### src/rtl/qtwos_comp_pipe.sv
// Two-stage valid/ready pipeline that converts N-bit words between two's complement and
// sign-magnitude forms, flags saturated results and counts delivered saturations.
module qtwos_comp_pipe #(
   parameter int N     = 16,
   parameter int Q     = 8,
   parameter int CNT_W = 8
) (
   input  logic             clk,
   input  logic             rst_n,
   input  logic             in_valid,
   output logic             in_ready,
   input  logic [N-1:0]     in_data,
   input  logic [1:0]       in_mode,
   output logic             out_valid,
   input  logic             out_ready,
   output logic [N-1:0]     out_data,
   output logic             out_ovf,
   output logic [CNT_W-1:0] ovf_count,
   input  logic             ovf_clr
);

   typedef enum logic [1:0] {
      MODE_PASS  = 2'b00,
      MODE_NEG   = 2'b01,
      MODE_SM2TC = 2'b10,
      MODE_TC2SM = 2'b11
   } mode_e;

   localparam logic [N-1:0]     ONE_N   = N'(1);
   localparam logic [N-1:0]     MIN_N   = {1'b1, {(N-1){1'b0}}};
   localparam logic [N-1:0]     MAX_N   = {1'b0, {(N-1){1'b1}}};
   localparam logic [N-1:0]     ONES_N  = {N{1'b1}};
   localparam logic [CNT_W-1:0] CNT_ONE = CNT_W'(1);
   localparam logic [CNT_W-1:0] CNT_MAX = {CNT_W{1'b1}};

   // Q only documents the fixed-point interpretation; it is range-checked here and
   // otherwise has no effect on the bit-level arithmetic.
   if (N < 4 || Q < 0 || Q >= N || CNT_W < 1) begin : g_param_check
      $error("qtwos_comp_pipe: illegal parameters N=%0d Q=%0d CNT_W=%0d", N, Q, CNT_W);
   end

   // Handshake: a word moves on any edge where valid & ready are both high. The whole
   // pipe advances together on en = !out_valid | out_ready, and in_ready is exactly en,
   // so when the output is stalled every stage holds its data and valid bit.
   logic           en;

   logic           s1_valid_q, s1_valid_d;
   logic [N-1:0]   s1_data_q,  s1_data_d;
   mode_e          s1_mode_q,  s1_mode_d;

   logic           s2_valid_q, s2_valid_d;
   logic [N-1:0]   s2_data_q,  s2_data_d;
   logic           s2_ovf_q,   s2_ovf_d;

   logic [CNT_W-1:0] cnt_q, cnt_d;

   logic [N-1:0]   neg_x;
   logic [N-1:0]   mag;
   logic [N-1:0]   neg_mag;
   logic [N-1:0]   conv_data;
   logic           conv_ovf;

   assign en        = !s2_valid_q || out_ready;
   assign in_ready  = en;
   assign out_valid = s2_valid_q;
   assign out_data  = s2_data_q;
   assign out_ovf   = s2_ovf_q;
   assign ovf_count = cnt_q;

   // Full-width inversion keeps the negation exact for every operand except the minimum.
   always_comb begin
      neg_x     = ~s1_data_q + ONE_N;
      mag       = {1'b0, s1_data_q[N-2:0]};
      neg_mag   = ~mag + ONE_N;
      conv_data = s1_data_q;
      conv_ovf  = 1'b0;
      case (s1_mode_q)
         MODE_PASS: begin
            conv_data = s1_data_q;
         end
         MODE_NEG: begin
            if (s1_data_q == MIN_N) begin
               conv_data = MAX_N;
               conv_ovf  = 1'b1;
            end else begin
               conv_data = neg_x;
            end
         end
         MODE_SM2TC: begin
            conv_data = s1_data_q[N-1] ? neg_mag : mag;
         end
         MODE_TC2SM: begin
            if (s1_data_q == MIN_N) begin
               conv_data = ONES_N;
               conv_ovf  = 1'b1;
            end else if (s1_data_q[N-1]) begin
               conv_data = {1'b1, neg_x[N-2:0]};
            end else begin
               conv_data = s1_data_q;
            end
         end
         default: begin
            conv_data = s1_data_q;
         end
      endcase
   end

   always_comb begin
      s1_valid_d = s1_valid_q;
      s1_data_d  = s1_data_q;
      s1_mode_d  = s1_mode_q;
      s2_valid_d = s2_valid_q;
      s2_data_d  = s2_data_q;
      s2_ovf_d   = s2_ovf_q;
      if (en) begin
         s1_valid_d = in_valid;
         s2_valid_d = s1_valid_q;
         if (in_valid) begin
            s1_data_d = in_data;
            s1_mode_d = mode_e'(in_mode);
         end
         if (s1_valid_q) begin
            s2_data_d = conv_data;
            s2_ovf_d  = conv_ovf;
         end
      end
   end

   // Clear wins over a same-cycle saturated delivery.
   always_comb begin
      cnt_d = cnt_q;
      if (ovf_clr) begin
         cnt_d = '0;
      end else if (s2_valid_q && out_ready && s2_ovf_q && (cnt_q != CNT_MAX)) begin
         cnt_d = cnt_q + CNT_ONE;
      end
   end

   always_ff @(posedge clk or negedge rst_n) begin
      if (!rst_n) begin
         s1_valid_q <= 1'b0;
         s1_data_q  <= '0;
         s1_mode_q  <= MODE_PASS;
         s2_valid_q <= 1'b0;
         s2_data_q  <= '0;
         s2_ovf_q   <= 1'b0;
         cnt_q      <= '0;
      end else begin
         s1_valid_q <= s1_valid_d;
         s1_data_q  <= s1_data_d;
         s1_mode_q  <= s1_mode_d;
         s2_valid_q <= s2_valid_d;
         s2_data_q  <= s2_data_d;
         s2_ovf_q   <= s2_ovf_d;
         cnt_q      <= cnt_d;
      end
   end

endmodule

### config.mk
export PLATFORM = asap7
export DESIGN_NAME = qtwos_comp_pipe
export DESIGN_NICKNAME = d
export VERILOG_FILES = /design/src/rtl/qtwos_comp_pipe.sv
export SDC_FILE = /design/constraint.sdc
export NUM_CORES = 1
export LEC_CHECK = 0
export BUFFER_PORTS_ARGS = -buffer_cell BUFx2_ASAP7_75t_R
export CORE_MARGIN = 2
export CORE_UTILIZATION = 37
export CORNER = BC
export CTS_BUF_LIST = BUFx2_ASAP7_75t_R BUFx4_ASAP7_75t_R BUFx8_ASAP7_75t_R
export CTS_CLUSTER_DIAMETER = 15
export DETAILED_ROUTE_END_ITERATION = 7
export PLACE_DENSITY = 0.58
export SYNTH_ARGS = -nofsm -noshare
export SYNTH_HDL_FRONTEND = slang
export SYNTH_SLANG_ARGS = --single-unit
### constraint.sdc
# times in ps, capacitances in fF
create_clock -name clk -period 470 [get_ports clk]
set_input_delay 94 -clock clk [delete_from_list [all_inputs] [get_ports clk]]
set_output_delay 94 -clock clk [all_outputs]
set_load 2 [all_outputs]
## Word-level counts from Yosys, hierarchy flattened

Cells that the tools add are included.
Widths: inputs -> output; s select.

- Equal/unequal tests: 5
- $add $sub $neg: 3
- Reductions and logical operators: 10
- Bitwise gates (word level): 2
- Mux-type cells: 9

Operators by type and width:

| kind | number |
|---|---|
| $mux 16 | 4 |
| $pmux 16 s4 | 1 |
| $add 16x1->16 const B | 2 |
| $eq 16x16->1 const B | 1 |
| $mux 8 | 2 |
| $not 15->16 | 1 |
| $not 16->16 | 1 |
| $add 8x1->8 const B | 1 |
| $ne 8x8->1 const B | 1 |
| $eq 2x2->1 const B | 2 |
| $reduce_and 2->1 | 2 |
| $logic_and 1x1->1 | 3 |
| $eq 2x1->1 const B | 1 |
| $logic_not 2->1 | 1 |
| $mux 1 | 2 |
| $reduce_bool 2->1 | 1 |
| $reduce_or 2->1 | 1 |
| $logic_not 1->1 | 1 |
| $logic_or 1x1->1 | 1 |

- Logic and storage cells: 36
- Bits in registers: 45
- Output and inout bits: 27

## Longest topological paths before layout

Gate-level depths: netlist of run 1.

- Depth after elaboration: 5
- Gate-level depth with buffers: 7

## Least setup slack after synthesis of run 1

Ideal clock, no wire load.

- Path type: input-to-reg
- Start: input port out_ready
- End: register s1_data_q[13]
- Stages: 7
- Setup time: 14.8 ps
- Arrival: 217.0 ps
- Path buffers: 3
- Setup slack: 238.2 ps
- Cell sequence: OR2x2 -> BUFx2 -> AND2x2 -> BUFx2 -> BUFx3 -> NOR2x1 -> AO21x1

- Word-level cells in the longest chain between the ends: 2

RTL lines:

| what | RTL line | RTL |
|---|---|---|
| start: declaration | 15 | `input logic out_ready,` |
| $logic_or 1x1->1 | 63 | `assign en = !s2_valid_q \|\| out_ready;` |
| named net in_ready | 11 | `output logic in_ready,` |
| $reduce_and 2->1 (no source line) | n/a |  |
| end signal: assignment | 150 | `s1_data_q <= s1_data_d;` |
| end: declaration | 48 | `logic [N-1:0] s1_data_q, s1_data_d;` |

The timed path passes the listed nets, and every way through them passes these cells.
A chain may end at the register's enable or synchronous reset.

## Worst setup path in the final report of run 1

- Start: input port out_ready
- End: output port in_ready

- Word-level cells in the longest chain between the ends: 1

RTL lines:

| what | RTL line |
|---|---|
| $logic_or 1x1->1 | 63 |
| end: declaration | 11 |

Every way passes these cells.

==> summary.txt, run 1 <==
================================================================================
Beginning of the critical path                                         out_ready
Result of the run                                                   finished clean
Number of nets at the end of the flow                                        341
Synthesized area per cell                                             0.151 um^2
Violation count after the first detailed-route iteration                      49
Detailed-routing iteration count for the pre-antenna-repair pass               3
# Post-CTS Setup Buffers                                                       0
Count of final setup violators                                                 0
Unrepaired setup endpoints after global routing                               no
Max Cap Viol                                                                   0
Power density cells                                                 11000 nW/um^2
Post-route core utilization                                                0.463
Detail-routed via count per cell                                            5.79
Critical path's top delay family                                    buffers and inverters
Crit path buffers/inverters                                                    2
Data required time of the worst path                                      376 ps
Worst reg2reg startpoint                                            ovf_count[1]$_DFFE_PN0P_
Cts hold-fix bufs                                                              0
Start-to-end type of the worst setup path                              in -> out
Relative max-transition margin                                             0.512
Standby leakage power                                                    18.8 nW
Data arrival at the endpoint of the critical path                         151 ps
Detailed Route WL                                                         626 um
Total power consumption of the routed design                            0.461 mW
Effective utilization at floorplan                                         0.383
Sequential share of the synthesized area                                   0.491
Total routing resource utilization after global routing                   0.0415
Via Count                                                                   2251
Die Height                                                               13.7 um
CP most frequent cell                                                      BUFx2
Detailed-routed wire length on M4                                          48 um
H-tree lvl count                                                               2
Post-synthesis to final-layout area growth                                 20.9%
Max incr delay on CP                                                       23 ps
Max Clk Rate                                                            4080 MHz
Total of fill cells in the finished design                                   518
Half-perimeter wire length of the detailed placement result               488 um
TritonCTS Buffers                                                              5
Placer congestion estimate                                                 0.529
Max stage delay cell, worst path                                           OR2x2
Total count of hold-check failures in the final report                         0
Final min period                                                          245 ps
Maximum number of pins on one net before global-route repair                  46
Global-route congestion overflow total                                         0
Clk slew on worst S/H paths                                                29 ps
CTS root buffer                                                            BUFx2
Cell area after technology mapping                                     34.8 um^2
Detailed-route DRC error count                                                 0
ANT nets after route                                                           0
Number of global-route vias before repair                                   2060
WL M2                                                                     277 um
Post-Synthesis Cells                                                         230
Most used flip-flop cell after synthesis                             DFFASRHQNx1
Average detailed-routed wire length per instance                         1.61 um
Crit path cell chain                                                BUFx2 > OR2x2 > BUFx2
Area inside the core boundary                                          90.8 um^2
Count of instances resized after the clock tree is built                       0
First-pass GRT wire length                                               1.05 mm
Die width                                                                13.7 um
Fin Hold WS                                                              38.4 ps
Number of warnings reported in the yosys synthesis log                         1
Critical path endpoint category                                       output pin
Pin slew with the least headroom to its limit                             156 ps
Hold crit path type                                                   reg -> reg
Wire length on M3                                                         277 um
Diodes inserted                                                                0
Clock tree from TritonCTS                                                   done
Floorplan row count                                                           35
Fraction of final layout cells with drive strength greater than 1          0.295
Later-pin clock latency in the skew report                                 40 ps
Highest fanout seen on the critical path                                       6
Area of the die                                                         187 um^2
Critical Path Start Type                                              input port
Startpoint of the most critical hold path                           out_data[0]$_DFFE_PN0P_
Final clock skew                                                         4.17 ps
Number of register bits inferred by synthesis                                 45
Number of clock sinks                                                         45
Max Transition Viols Final                                                     0
Maximum ir drop on the vdd rail                                        0.00252 V
Number of placed I/O pins                                                     50
Bufs on Longest Clock Path                                                     2
Final worst path period share                                              0.521
Final sum of negative setup slack                                           0 ps
Synth async-reset ratio                                                     1.00
Count of input and output buffers                                             49
Cell variety after synth                                                      32
================================================================================
## flip-flops by register name (all words and copies together), names as in the netlist
register    count
out_ovf         1
s1_valid_q      1
s1_data_q      16
out_valid       1
out_data       16
ovf_count       8
s1_mode_q       2
## worst register-to-register path: stages (launching register included)
cell and delay, ps:
DFFASRHQNx1 54, OR4x2 44, OR5x1 47, AND4x2 22, XNOR2x2 20, AND2x2 14
## metal layers
| metal | vias to the layer above | GRT usage | share of wire |
|---|---|---|---|
| M3 | 91 | 0.0715 | 0.44 |
| M1 | 890 | - | - |
| M4 | 30 | 0.0194 | 0.077 |
| M2 | 1240 | 0.101 | 0.44 |
| M5 | 0 | 0.0135 | 0.035 |
| M6 | 0 | 0 | 0 |
| M7 | - | 0 | 0 |
## cell families after synthesis
kind of cell,after synthesis,share of synthesized area
other cells,1,0.00126
flops,45,0.491
xor+xnor,15,0.0696
compound gates,56,0.175
simple gates,69,0.195
buf+inv,44,0.0684
## cell usage in the layout (no fill, tap or decap), types with 2 or more instances in the layout
cell / Yosys / final
OR5x1: 3 / 3
AO21x1: 30 / 30
AND3x1: 9 / 9
AOI22x1: 15 / 15
NOR2x1: 25 / 25
INVx1: 31 / 31
BUFx2: 8 / 55
TIEHIx1: 1 / 45
AND4x1: 3 / 3
OA21x2: 3 / 3
XOR2x2: 3 / 3
AND2x2: 6 / 6
NAND2x1: 5 / 5
NOR3x1: 3 / 3
DFFASRHQNx1: 45 / 45
AOI21x1: 4 / 4
OR2x2: 6 / 6
XNOR2x2: 11 / 11
OAI21x1: 2 / 2
OR4x2: 2 / 2
OR3x1: 2 / 2
## synthesized netlist by cell type (all sizes together), types with 2 or more instances
cell type / instances / area, um^2
INV: 32 / 1.41
DFFASRHQN: 45 / 17.1
NOR2: 25 / 2.19
NOR3: 3 / 0.481
OAI21: 2 / 0.233
AOI21: 4 / 0.467
XOR2: 3 / 0.481
BUF: 12 / 0.962
OR4: 3 / 0.335
OR3: 2 / 0.175
OR5: 3 / 0.350
AND2: 7 / 0.671
XNOR2: 12 / 1.94
OA21: 3 / 0.306
NAND2: 5 / 0.437
AND5: 2 / 0.408
OR2: 6 / 0.525
AND3: 9 / 0.787
AND4: 4 / 0.423
AOI22: 15 / 2.19
AO21: 30 / 2.62
## where the power goes
part / internal [mW] / leakage [nW] / switching (mW)
Clock: 0.0280 / 0.462 / 0.0462
Sequential: 0.169 / 5.18 / 0.0388
Combinational: 0.0945 / 13.2 / 0.0846
## area by class of cell
type | instances | area (um^2) | area share
well taps | 70 | 2.04 | 0.0486
multi-input cells | 140 | 15.3 | 0.364
repair buffers | 49 | 3.57 | 0.0850
clock buffers | 7 | 0.612 | 0.0146
inverters | 32 | 1.41 | 0.0337
clock inverters | 1 | 0.0729 | 0.00173
tie cells | 45 | 1.97 | 0.0468
flip-flops and latches | 45 | 17.1 | 0.406
## worst paths after layout
path,endpoint,slack [ps],cells past startpoint
min in group asynchronous,out_data[2]$_DFFE_PN0P_,79,1
worst min register to register,out_data[0]$_DFFE_PN0P_,38,1
worst max register to register,ovf_count[2]$_DFFE_PN0P_,260,5
max in group asynchronous,s1_mode_q[1]$_DFFE_PN0P_,362,1
worst min-delay path,out_data[0]$_DFFE_PN0P_,38,1
worst max-delay path,in_ready,225,3
## through the flow
stage	setup slack, ps	instance area (um^2)	cells
2_1_floorplan	238	36.7	274
3_3_place_gp	218	41.3	381
3_5_place_dp	217	41.3	381
4_1_cts	224	42.0	389
5_1_grt	222	42.0	389
6_report	225	42.0	389
(Power assumes the default switching activity.)
==> run 2: changes to the inputs <==
clock period = 250 ps   (was 470 ps; I/O delays follow)
==> run 2 against run 1 <==
First-iteration DRC count grew 92%. Core utilization grew 0.22 points. Die area is the same. Setup slack lost 180 ps. Combinational power grew 92%. Clock-buffer cell count shrank 2. Sequential power grew 86%. Final cell count grew 0.77%. Register-to-register slack lost 220 ps. Critical path depth grew 2. Wire length grew 1.3%.
==> summary.txt, run 2 (synthesized netlist as in run 1, its figures left out) <==
================================================================================
Max Clk Rate                                                            4810 MHz
Max incr delay on CP                                                       55 ps
Effective utilization at floorplan                                         0.383
Total routing resource utilization after global routing                   0.0424
Die width                                                                13.7 um
Post-synthesis to final-layout area growth                                 21.5%
Most common cell after layout, fill and taps aside                         BUFx2
Final worst path period share                                              0.832
Max Cap Viol                                                                   0
Cts hold-fix bufs                                                              0
CTS root buffer                                                            BUFx2
Highest fanout seen on the critical path                                       7
Detailed-routing iteration count for the pre-antenna-repair pass               3
Wire length on M3                                                         285 um
Clk slew on worst S/H paths                                                32 ps
Half-perimeter wire length of the detailed placement result               501 um
Max Transition Viols Final                                                     0
Data required time of the worst path                                      283 ps
Number of placed I/O pins                                                     50
Total count of hold-check failures in the final report                         0
H-tree lvl count                                                               2
Via Count                                                                   2239
Bufs on Longest Clock Path                                                     2
Fraction of final layout cells with drive strength greater than 1          0.301
Count of instances resized after the clock tree is built                       0
Data arrival at the endpoint of the critical path                         241 ps
Count of input and output buffers                                             49
Number of nets at the end of the flow                                        344
Average detailed-routed wire length per instance                         1.62 um
# Post-CTS Setup Buffers                                                       0
Result of the run                                                   finished clean
Clock tree from TritonCTS                                                   done
Fin Hold WS                                                              14.6 ps
Relative max-transition margin                                             0.510
Maximum ir drop on the vdd rail                                        0.00453 V
Total of fill cells in the finished design                                   519
Critical path endpoint category                                         register
Max Used Layer                                                                M5
Detailed-route DRC error count                                                 0
Number of global-route vias before repair                                   2069
Standby leakage power                                                    19.0 nW
Worst reg2reg setup slack                                                  42 ps
Floorplan row count                                                           35
Critical Path Start Type                                                register
Crit path buffers/inverters                                                    0
First-pass GRT wire length                                               1.05 mm
Diodes inserted                                                                0
Number of clock sinks                                                         45
Final clock skew                                                         5.08 ps
Highest-count cells in the layout ignoring fill and taps            54 x BUFx2, 45 x DFFASRHQNx1, 45 x TIEHIx1, 31 x INVx1, 30 x AO21x1
Area of the die                                                         187 um^2
Violation count after the first detailed-route iteration                      94
Die Height                                                               13.7 um
Crit path cell chain                                                OR4x2 > OR5x1 > AND4x2 > XNOR2x2 > AND2x2
TritonCTS Buffers                                                              5
Detailed-routed wire length on M4                                          47 um
Global-route congestion overflow total                                         0
Final sum of negative setup slack                                           0 ps
ANT nets after route                                                           0
Critical path's top delay family                                    simple AND/OR/NAND/NOR gates
Start-to-end type of the worst setup path                             reg -> reg
Detailed Route WL                                                         634 um
Power density cells                                                 20200 nW/um^2
Maximum number of pins on one net before global-route repair                  46
Area inside the core boundary                                          90.8 um^2
WL M2                                                                     279 um
Pin slew with the least headroom to its limit                             157 ps
Detail-routed via count per cell                                            5.71
Max stage delay cell, worst path                                     DFFASRHQNx1
Final min period                                                          208 ps
Later-pin clock latency in the skew report                                 42 ps
Count of final setup violators                                                 0
Unrepaired setup endpoints after global routing                               no
Hold crit path type                                                    in -> reg
Placer congestion estimate                                                 0.527
================================================================================
## run 2: through the flow
step | utilization | power [mW] | cell area, um^2 | instances | setup WS (ps)
2_1_floorplan | - | 0.654 | 36.7 | 274 | 50.4
5_1_grt | 0.465 | 0.891 | 42.2 | 392 | 35.8
4_1_cts | 0.465 | 0.864 | 42.2 | 392 | 42.3
6_report | 0.465 | 0.853 | 42.2 | 392 | 41.9
3_3_place_gp | 0.459 | 0.741 | 41.7 | 384 | 46.6
3_5_place_dp | 0.459 | 0.744 | 41.7 | 384 | 45.3
## run 2: worst reg2reg max path, stage by stage, from the launching register on
cell	delay (ps)
DFFASRHQNx1	55
OR4x2	44
OR5x1	46
AND4x2	22
XNOR2x2	20
AND2x2	14
## run 2: path summary, 6_finish.rpt
check / start / endpoint / depth (start not counted)
worst max-delay path: ovf_count[1]$_DFFE_PN0P_ / ovf_count[2]$_DFFE_PN0P_ / 5
worst min-delay path: ovf_clr / ovf_count[0]$_DFFE_PN0P_ / 2
worst max register to register: ovf_count[1]$_DFFE_PN0P_ / ovf_count[2]$_DFFE_PN0P_ / 5
worst min register to register: out_data[11]$_DFFE_PN0P_ / out_data[11]$_DFFE_PN0P_ / 1
max in group asynchronous: rst_n / s1_data_q[1]$_DFFE_PN0P_ / 1
min in group asynchronous: rst_n / out_data[3]$_DFFE_PN0P_ / 1
## run 2: final cells by class
type	count	area, um^2	share of cell area
multi-input cells	140	15.3	0.362
repair buffers	52	3.89	0.0922
tie cells	45	1.97	0.0466
clock buffers	5	0.365	0.00863
flip-flops and latches	45	17.1	0.404
inverters	32	1.41	0.0335
clock inverters	3	0.204	0.00483
well taps	70	2.04	0.0483
## run 2: power breakdown
part / switching [mW] / internal, mW
Clock: 0.0908 / 0.0329
Sequential: 0.0690 / 0.318
Combinational: 0.164 / 0.179
Total: 0.324 / 0.530
## run 2: metal layers
metal  up-vias  track usage
M7           -            0
M6           0            0
M5           0       0.0133
M4          26       0.0189
M3         104       0.0757
M2        1214        0.100
M1         895            -
